==> src/rtl/tft_arb_pkg.sv <==
// -----------------------------------------------------------------------------
// tft_arb_pkg
// Shared definitions for the TFT SPI bus arbiter: FSM state encoding and the
// arbitration mode constants. Imported by tft_arb_picker and tft_bus_arbiter.
// No ports (package).
// -----------------------------------------------------------------------------
package tft_arb_pkg;

  typedef enum logic [1:0] {
    ST_IDLE       = 2'd0,
    ST_WAIT_START = 2'd1,
    ST_ACTIVE     = 2'd2,
    ST_GAP        = 2'd3
  } arb_state_e;

  localparam int ARB_FIXED = 0;
  localparam int ARB_RR    = 1;

endpackage

==> src/rtl/tft_arb_picker.sv <==
// -----------------------------------------------------------------------------
// tft_arb_picker
// Combinational winner selection over the eligible request vector.
//   ARB_MODE = ARB_FIXED : lowest eligible index wins, ptr ignored.
//   ARB_MODE = ARB_RR    : first eligible index at or after ptr, wrapping.
// Ports:
//   eligible  in   N_CH   masked request vector
//   ptr       in   ID_W   round-robin start index
//   win_id    out  ID_W   winning index (0 when nothing eligible)
//   win_valid out  1      at least one channel eligible
// -----------------------------------------------------------------------------
module tft_arb_picker
  import tft_arb_pkg::*;
#(
  parameter int N_CH     = 4,
  parameter int ARB_MODE = ARB_FIXED,
  parameter int ID_W     = 2
) (
  input  logic [N_CH-1:0] eligible,
  input  logic [ID_W-1:0] ptr,
  output logic [ID_W-1:0] win_id,
  output logic            win_valid
);

  always_comb begin
    int sum;
    logic [ID_W-1:0] idx;
    sum       = 0;
    idx       = '0;
    win_id    = '0;
    win_valid = |eligible;
    // Scan from the farthest candidate down to the nearest so the nearest
    // eligible one is the last to write win_id.
    for (int k = N_CH - 1; k >= 0; k--) begin
      if (ARB_MODE == ARB_RR) begin
        sum = int'(ptr) + k;
        if (sum >= N_CH) sum = sum - N_CH;
      end else begin
        sum = k;
      end
      idx = ID_W'(sum);
      if (eligible[idx]) win_id = idx;
    end
  end

endmodule

==> src/rtl/tft_bus_arbiter.sv <==
// -----------------------------------------------------------------------------
// tft_bus_arbiter
// N-channel arbiter in front of tft_spi. Drawer clients request the SPI byte
// stream; one winner gets a registered one-hot enable and its data/dc/transmit
// are routed to tft_spi. Fixed-priority or round-robin selection; optional
// init gating keeps channel 0 alone on the bus until it first completes.
//
// Optional build macro: TFT_ARB_TIMEOUT_EN
//   defined   : grant watchdog aborts a grant after TIMEOUT_CYC cycles and
//               pulses timeout_err for one clock.
//   undefined : grants are held indefinitely, timeout_err is tied 0.
//
// Ports:
//   clk             in   1             system clock
//   rst             in   1             asynchronous active-low reset
//   req             in   N_CH          client request levels
//   client_busy     in   N_CH          client busy flags
//   client_data     in   N_CH*DATA_W   client i byte at [i*DATA_W +: DATA_W]
//   client_dc       in   N_CH          client data/command selects
//   client_transmit in   N_CH          client transmit strobes
//   enable          out  N_CH          one-hot grant (registered)
//   spi_data        out  DATA_W        granted client's byte, else 0
//   spi_dc          out  1             granted client's dc, else 0
//   spi_transmit    out  1             granted client's transmit, else 0
//   spi_busy        in   1             tft_spi busy
//   grant_id        out  $clog2(N_CH)  index of current or last grant
//   init_done       out  1             sticky: ch0 completed once
//   timeout_err     out  1             one-cycle pulse on watchdog abort
//
// state       | meaning
// ------------+------------------------------------------------------------
// IDLE        | no grant; pick a winner from the eligible set
// WAIT_START  | enable asserted, waiting for the owner to raise busy
// ACTIVE      | owner running; done when owner and tft_spi both idle
// GAP         | enable low for one clock before the next decision
// -----------------------------------------------------------------------------
module tft_bus_arbiter
  import tft_arb_pkg::*;
#(
  parameter int N_CH        = 4,
  parameter int DATA_W      = 8,
  parameter int ARB_MODE    = ARB_FIXED,
  parameter int INIT_GATE   = 1,
  parameter int TIMEOUT_CYC = 1000000
) (
  input  logic                      clk,
  input  logic                      rst,
  input  logic [N_CH-1:0]           req,
  input  logic [N_CH-1:0]           client_busy,
  input  logic [N_CH*DATA_W-1:0]    client_data,
  input  logic [N_CH-1:0]           client_dc,
  input  logic [N_CH-1:0]           client_transmit,
  output logic [N_CH-1:0]           enable,
  output logic [DATA_W-1:0]         spi_data,
  output logic                      spi_dc,
  output logic                      spi_transmit,
  input  logic                      spi_busy,
  output logic [$clog2(N_CH)-1:0]   grant_id,
  output logic                      init_done,
  output logic                      timeout_err
);

  localparam int ID_W = $clog2(N_CH);

  if (N_CH < 2 || N_CH > 8) begin : g_bad_n_ch
    $error("tft_bus_arbiter: N_CH must be 2..8");
  end
  if (ARB_MODE != ARB_FIXED && ARB_MODE != ARB_RR) begin : g_bad_mode
    $error("tft_bus_arbiter: ARB_MODE must be 0 or 1");
  end
  if (TIMEOUT_CYC < 1) begin : g_bad_timeout
    $error("tft_bus_arbiter: TIMEOUT_CYC must be at least 1");
  end

  arb_state_e        state_q, state_d;
  logic [N_CH-1:0]   enable_q, enable_d;
  logic [ID_W-1:0]   grant_id_q, grant_id_d;
  logic              init_done_q, init_done_d;
  logic [ID_W-1:0]   ptr_q, ptr_d;

  logic [N_CH-1:0]   eligible;
  logic [ID_W-1:0]   win_id;
  logic              win_valid;
  logic              grant_busy;
  logic              grant_req;
  logic              enter_gap;

  // Until ch0 has completed once, only its request is visible to the picker.
  assign eligible = (INIT_GATE != 0 && !init_done_q)
                  ? (req & {{(N_CH-1){1'b0}}, 1'b1})
                  : req;

  assign grant_busy = client_busy[grant_id_q];
  assign grant_req  = req[grant_id_q];

  tft_arb_picker #(
    .N_CH     (N_CH),
    .ARB_MODE (ARB_MODE),
    .ID_W     (ID_W)
  ) u_picker (
    .eligible  (eligible),
    .ptr       (ptr_q),
    .win_id    (win_id),
    .win_valid (win_valid)
  );

`ifdef TFT_ARB_TIMEOUT_EN
  localparam int TW = (TIMEOUT_CYC > 1) ? $clog2(TIMEOUT_CYC) : 1;
  localparam logic [TW-1:0] TMR_LOAD = TW'(TIMEOUT_CYC - 1);

  logic [TW-1:0] tmr_q, tmr_d;
  logic          timeout_err_q, timeout_err_d;
  logic          tmr_expired;

  // Reloaded while not granted; counts down once per granted cycle, so the
  // terminal count is reached after exactly TIMEOUT_CYC cycles of enable.
  always_comb begin
    tmr_d = tmr_q;
    if (state_q == ST_WAIT_START || state_q == ST_ACTIVE) begin
      if (tmr_q != '0) tmr_d = tmr_q - 1'b1;
    end else begin
      tmr_d = TMR_LOAD;
    end
  end

  assign tmr_expired = (tmr_q == '0);

  always_ff @(posedge clk or negedge rst) begin
    if (!rst) begin
      tmr_q         <= TMR_LOAD;
      timeout_err_q <= 1'b0;
    end else begin
      tmr_q         <= tmr_d;
      timeout_err_q <= timeout_err_d;
    end
  end

  assign timeout_err = timeout_err_q;
`else
  assign timeout_err = 1'b0;
`endif

  always_comb begin
    state_d     = state_q;
    enable_d    = enable_q;
    grant_id_d  = grant_id_q;
    init_done_d = init_done_q;
    ptr_d       = ptr_q;
    enter_gap   = 1'b0;
`ifdef TFT_ARB_TIMEOUT_EN
    timeout_err_d = 1'b0;
`endif
    case (state_q)
      ST_IDLE: begin
        if (win_valid) begin
          enable_d         = '0;
          enable_d[win_id] = 1'b1;
          grant_id_d       = win_id;
          state_d          = ST_WAIT_START;
        end
      end
      ST_WAIT_START: begin
`ifdef TFT_ARB_TIMEOUT_EN
        if (tmr_expired) begin
          enter_gap     = 1'b1;
          timeout_err_d = 1'b1;
        end else
`endif
        if (grant_busy) begin
          state_d = ST_ACTIVE;
        end else if (!grant_req) begin
          // Owner withdrew before starting: release without completion.
          enter_gap = 1'b1;
        end
      end
      ST_ACTIVE: begin
        if (!grant_busy && !spi_busy) begin
          enter_gap = 1'b1;
          if (grant_id_q == '0) init_done_d = 1'b1;
        end
`ifdef TFT_ARB_TIMEOUT_EN
        else if (tmr_expired) begin
          enter_gap     = 1'b1;
          timeout_err_d = 1'b1;
        end
`endif
      end
      ST_GAP: begin
        state_d = ST_IDLE;
      end
      default: begin
        state_d  = ST_IDLE;
        enable_d = '0;
      end
    endcase

    if (enter_gap) begin
      state_d  = ST_GAP;
      enable_d = '0;
      if (ARB_MODE == ARB_RR) begin
        ptr_d = (grant_id_q == ID_W'(N_CH - 1)) ? '0 : grant_id_q + 1'b1;
      end
    end
  end

  always_ff @(posedge clk or negedge rst) begin
    if (!rst) begin
      state_q     <= ST_IDLE;
      enable_q    <= '0;
      grant_id_q  <= '0;
      init_done_q <= (INIT_GATE == 0);
      ptr_q       <= '0;
    end else begin
      state_q     <= state_d;
      enable_q    <= enable_d;
      grant_id_q  <= grant_id_d;
      init_done_q <= init_done_d;
      ptr_q       <= ptr_d;
    end
  end

  // enable_q is one-hot or zero, so an OR-mux yields all zeros when idle.
  always_comb begin
    spi_data     = '0;
    spi_dc       = 1'b0;
    spi_transmit = 1'b0;
    for (int i = 0; i < N_CH; i++) begin
      if (enable_q[i]) begin
        spi_data     = client_data[i*DATA_W +: DATA_W];
        spi_dc       = client_dc[i];
        spi_transmit = client_transmit[i];
      end
    end
  end

  assign enable    = enable_q;
  assign grant_id  = grant_id_q;
  assign init_done = init_done_q;

endmodule

==> config.mk <==
export PLATFORM = ihp-sg13g2
export DESIGN_NAME = tft_bus_arbiter
export DESIGN_NICKNAME = d
export VERILOG_FILES = /design/src/rtl/tft_arb_pkg.sv /design/src/rtl/tft_arb_picker.sv /design/src/rtl/tft_bus_arbiter.sv
export SDC_FILE = /design/constraint.sdc
export NUM_CORES = 1
export LEC_CHECK = 0
export ABC_AREA = 1
export BUFFER_PORTS_ARGS = -buffer_cell sg13g2_buf_1
export CAP_MARGIN = 25
export CORE_AREA = 18 18 81 84
export CTS_CLUSTER_DIAMETER = 200
export DETAILED_ROUTE_END_ITERATION = 16
export DIE_AREA = 0 0 99 102
export MAX_ROUTING_LAYER = Metal4
export PLACE_DENSITY = 0.75
export SLEW_MARGIN = 10
export SYNTH_ARGS = -nofsm -noshare
export SYNTH_HDL_FRONTEND = slang
export SYNTH_SLANG_ARGS = --single-unit
==> constraint.sdc <==
create_clock -name clk -period 1.8 [get_ports clk]
set_input_delay 0.18 -clock clk [delete_from_list [all_inputs] [get_ports clk]]
set_output_delay 0.18 -clock clk [all_outputs]
set_load 0.005 [all_outputs]
==> results of run 1 <==
==> cells in the mapped netlist <==
cell type,count,area share [%]
o21ai_1,4,2.3
nand2_1,38,17
nand3b_1,3,2.4
a21o_1,11,8.8
a22oi_1,10,6.8
dfrbpq_1,9,28
nor4_1,1,0.68
nor2b_1,4,2.3
nor2_1,2,0.91
buf_1,6,2.7
a21oi_2,2,1.8
buf_2,2,1.1
tielo,1,0.46
nand3_1,6,3.4
buf_4,1,0.91
inv_4,1,0.68
a21oi_1,12,6.8
inv_1,17,5.8
inv_2,2,0.91
nand2b_1,1,0.57
nand2_2,2,1.4
nand4_1,6,4.1
==> per-stage QoR <==
stage | power (W) | cells | hold WS, ns | utilization (%) | setup WS (ns)
after floorplan | 0.0008309 | 141 | 0.2770 | - | 0.9356
after global placement | 0.001054 | 209 | 0.3240 | 51.72 | 0.7220
after detailed placement | 0.001061 | 209 | 0.3375 | 51.72 | 0.7092
after CTS | 0.001144 | 213 | 0.1868 | 52.53 | 0.5091
after global routing | 0.001244 | 213 | 0.1809 | 52.53 | 0.3853
final | 0.001135 | 213 | 0.1924 | 52.53 | 0.5295
==> flip-flops by register name, indices dropped and copies added (netlist names) <==
register / cells
grant_id: 2
init_done: 1
state_q: 2
enable: 4
==> area by class of cell <==
class	instances	area, µm²	area share [%]
inverter	20	117.9	5.599
tie	1	7.258	0.3445
clock buffer	3	27.22	1.292
sequential	9	440.9	20.93
timing repair buffer	77	558.8	26.53
clock inverter	1	5.443	0.2584
multi-input combinational	102	948.9	45.05
==> worst paths after layout <==
path / depth (start not counted) / slack, ns / from / to
worst max-delay path: 6 / 0.53 / enable[0] / spi_dc
worst min-delay path: 1 / 0.19 / rst / init_done
worst max register to register: 8 / 0.71 / grant_id[0] / state_q[1]
worst min register to register: 2 / 0.34 / enable[0] / enable[0]
max in group asynchronous: 2 / 1.30 / rst / enable[3]
min in group clk: 5 / 0.28 / spi_busy / state_q[1]
==> cell families (layout without fill, tap and decap cells) <==
family / after synthesis / count (layout)
simple gates: 63 / 63
compound gates: 39 / 39
buf+inv: 29 / 101
flops: 9 / 9
other cells: 1 / 1
==> metal layers <==
metal | GRT usage, % | part of all wire [%] | up-vias | routed length, µm
Metal1 | - | - | 622 | -
Metal2 | 14.43 | 51 | 444 | 2274
Metal3 | 9.959 | 49 | 6 | 2206
Metal4 | 0 | 0.40 | 0 | 18
Metal5 | - | 0 | - | 0
==> placed cells by master, fill, tap and decap left out, types with 2 or more instances in the layout <==
| cell | count |
|---|---|
| nor2_1 | 2 |
| nand4_1 | 6 |
| nand3_1 | 6 |
| a22oi_1 | 10 |
| nor2b_1 | 4 |
| dfrbpq_1 | 9 |
| a21oi_1 | 12 |
| nand2_1 | 38 |
| buf_2 | 3 |
| buf_1 | 77 |
| nand2_2 | 2 |
| a21o_1 | 11 |
| o21ai_1 | 4 |
| a21oi_2 | 2 |
| inv_2 | 2 |
| nand3b_1 | 3 |
| inv_1 | 18 |
==> report_power, final <==
| group | switching (W) | internal [W] |
|---|---|---|
| Clock | 0.0000447 | 0.0000348 |
| Sequential | 0.0000544 | 0.000373 |
| Combinational | 0.000340 | 0.000289 |
==> flow_summary.yaml, run 1 <==
detailed_routing:
  drtPass1Iterations: 4
  vias_per_cell: 5.033
  drc: 0
  antenna_left: 0
  drt_wl_total_mm: 4.498
  drt_iter0_markers: 69
  vias: 1072
  wl_per_cell_um: 21.12
yosys:
  synth-simple-area-share_pct: 33.08
  yosys_warnings: 1
  synth-compound-area-share_pct: 26.55
  ys_seq_area_share_pct: 27.71
  ys_seq_elements: 9
  syn_area_um2: 1591
  yosysUniqueCellTypes: 22
  synth_nets: 192
  synth_comb_area_leader: "simple AND/OR/NAND/NOR gates"
  synthXorXnorAreaFrac_pct: 0
  avgSynthCellArea_um2: 11.29
  synthCells: 141
  synth_mux_area_share_pct: 0
timing:
  fin_crit_ns: 1.271
  slew_headroom_pct: 88.07
  drv_fanout: 0
  setup_violations: 0
  max_freq_ghz: 0.7871
  rsz0062_at_grt: "false"
  worst_slew_pin_slew_ns: 0.2991
  finalCritPeriodShare_pct: 70.59
  clock-skew-final_ns: 0.006959
  hold_viol_final: 0
  fin_setup_tns_ns: 0
  slew_violations: 0
floorplan:
  die_h_um: 102
  start_util_pct: 39.68
  taps: 0
  pin_count: 69
  core_um2: 4010
  row_count: 17
  die_x_um: 99
  dieArea_um2: 10100
clock_network:
  cts_setup_buffers: 0
  htreeDepth: 1
  cts_root_buffer: "buf_2"
  clk_path_buf_depth: 2
  holdBufCountCts: 0
  ctsResizeCount: 0
  cts_tree: "done"
  numCtsBuffers: 3
  path_clk_slew_ns: 0.06
  clk_latency_ns: 0.16
  cts.sinks: 9
power:
  p_leak_nw: 123.1
  powerDensity_nw_per_um2: 539.0
  peakVddDrop_mv: 4.943
worst_hold_path:
  worstHoldPathType: "input pin to async pin"
worst_setup_path:
  crit_type: "flip-flop to primary output"
  crit_path_start_kind: "flip-flop"
  cpLargestDelayFamily: "buffers and inverters"
  max_stage_delay_ns: 0.22
  required_ns: 1.62
  worstPathArrival_ns: 1.09
  critPathMaxFanout: 7
  cpMostUsedCell: "buf_1"
  crit_path_top_delay_cell: "dfrbpq_1"
  crit_chain: "nor2b_1, buf_1, nand2_1, a21o_1, a22oi_1, buf_1"
  cp_num_buf_inv: 2
  end_kind: "primary output"
place:
  post_dp_cell_area_um2: 2074
  port-buffer-count: 67
  dp.final_hpwl_mm: 3.869
  place.gp.congestion: 0.6168
layout:
  nNetsFinal: 265
  final_area_um2: 2107
  layout-drive-gt1-share_pct: 4.695
  n_fill_cell: 261
  n_antenna_cell: 0
  area.growth.synth_to_final_pct: 32.38
grt:
  grt_pass1_vias: 1069
  grt_max_degree: 9
  antenna_found_initial: 0
  grt_pass1_wl_mm: 6.696
  gr-total-overflow: 0
  grt_use_total_pct: 8.279
run_status:
  status: "finished, final reports clean"
run:
  cap_violations: 0
No activity file was read; power rests on OpenSTA's default activity.
==> run 2, diff against run 1 <==
==> constraint.sdc (replaced) <==
create_clock -name clk -period 1.35 [get_ports clk]
set_input_delay 0.135 -clock clk [delete_from_list [all_inputs] [get_ports clk]]
set_output_delay 0.135 -clock clk [all_outputs]
set_load 0.005 [all_outputs]
==> run 2 against run 1 <==
- first-iteration DRC count grew 51%
- global-route usage grew 0.50 points
- combinational power grew 33%
- clock skew shrank 0.00092 ns
- critical path type unchanged
==> flow_summary.yaml, run 2 (same netlist as run 1, synthesis figures left out) <==
run_status:
  status: "finished, final reports clean"
worst_setup_path:
  worstPathArrival_ns: 1.09
  cp_num_buf_inv: 2
  end_kind: "primary output"
  critPathMaxFanout: 7
  crit_type: "flip-flop to primary output"
  required_ns: 1.22
  max_stage_delay_ns: 0.24
  cpLargestDelayFamily: "buffers and inverters"
  ff2ff_setup_slack_ns: 0.24
  crit_chain: "nor2b_1, buf_1, nand2_1, a21o_1, a22oi_1, buf_1"
  crit_path_start_kind: "flip-flop"
  regToRegStartpoint: "grant_id[0]"
  startpoint: "enable[1]"
  crit_path_top_delay_cell: "dfrbpq_1"
  cpMostUsedCell: "buf_1"
layout:
  largest_register_ffs: 4
  final_cell_count_no_fill: 214
  nNetsFinal: 266
  n_antenna_cell: 0
  fin_util_pct: 52.71
  layout-drive-gt1-share_pct: 4.673
  n_fill_cell: 266
  area.growth.synth_to_final_pct: 32.84
  final_area_um2: 2114
  layout_commonest_cell: "buf_1"
  most-common-layout-cells: "buf_1 (78), nand2_1 (38), inv_1 (18)"
clock_network:
  clk_path_buf_depth: 2
  cts_setup_buffers: 0
  htreeDepth: 1
  cts.sinks: 9
  cts_root_buffer: "buf_2"
  cts_tree: "done"
  ctsResizeCount: 0
  clk_latency_ns: 0.16
  path_clk_slew_ns: 0.06
  holdBufCountCts: 0
  numCtsBuffers: 3
grt:
  grt_max_degree: 9
  grt_pass1_wl_mm: 7.070
  grt_pass1_vias: 1116
  grt_use_total_pct: 8.783
  antenna_found_initial: 0
  gr-total-overflow: 0
detailed_routing:
  vias: 1126
  vias_per_cell: 5.262
  wl_per_cell_um: 21.32
  antenna_left: 0
  drt_wl_total_mm: 4.562
  drc: 0
  drt_iter0_markers: 104
  drtPass1Iterations: 4
place:
  post_dp_cell_area_um2: 2081
  place.gp.congestion: 0.6140
  dp.final_hpwl_mm: 3.979
  port-buffer-count: 67
  placedCellCount: 210
floorplan:
  taps: 0
  dieArea_um2: 10100
  core_um2: 4010
  pin_count: 69
  die_x_um: 99
  row_count: 17
  start_util_pct: 39.68
  die_h_um: 102
timing:
  slew_headroom_pct: 87.49
  setup_violations: 0
  rsz0062_at_grt: "false"
  whs_ns: 0.1417
  slew_violations: 0
  clock-skew-final_ns: 0.006037
  worst_slew_pin_slew_ns: 0.3137
  max_freq_ghz: 0.8139
  fin_crit_ns: 1.229
  finalCritPeriodShare_pct: 91.02
  fin_setup_tns_ns: 0
  drv_fanout: 0
  hold_viol_final: 0
run:
  cap_violations: 0
power:
  p_leak_nw: 121.6
  powerDensity_nw_per_um2: 719.3
  peakVddDrop_mv: 6.347
worst_hold_path:
  worstHoldPathType: "input pin to async pin"
run 2: changes by cell type in the layout (fill, tap and decap cells not counted):
cell   delta
buf_1     +1
run 2: path summary, 6_finish.rpt:
| kind | endpoint | depth (start not counted) |
|---|---|---|
| worst max-delay path | spi_data[2] | 6 |
| worst min-delay path | init_done | 1 |
| worst max register to register | state_q[1] | 8 |
| worst min register to register | enable[0] | 2 |
| max in group asynchronous | enable[2] | 2 |
| min in group clk | state_q[1] | 5 |
run 2: power breakdown:
part | internal, W | switching, W
combinational | 0.000386 | 0.000448
sequential | 0.000498 | 0.0000812
clock | 0.0000464 | 0.0000617
total | 0.000930 | 0.000591
run 2: metal layers:
layer	wire, µm	track usage [%]
Metal5	0	-
Metal4	149	0
Metal3	2237	9.885
Metal2	2175	16.17
run 2: area by class of cell:
cell class              instances  area [µm²]  share of cell area, %
clock buffers                   3       27.22                  1.288
clock inverters                 1       5.443                 0.2575
inverters                      20       117.9                  5.579
multi-input cells             102       948.9                  44.89
flip-flops and latches          9       440.9                  20.86
tie cells                       1       7.258                 0.3433
repair buffers                 78       566.1                  26.78
run 2: through the flow:
stage                     power [W]  setup WS, ns
after floorplan            0.001108        0.4856
after global placement     0.001411        0.2930
after detailed placement   0.001417        0.2439
after CTS                  0.001525        0.1239
after global routing       0.001655      0.007609
final                      0.001520        0.1213
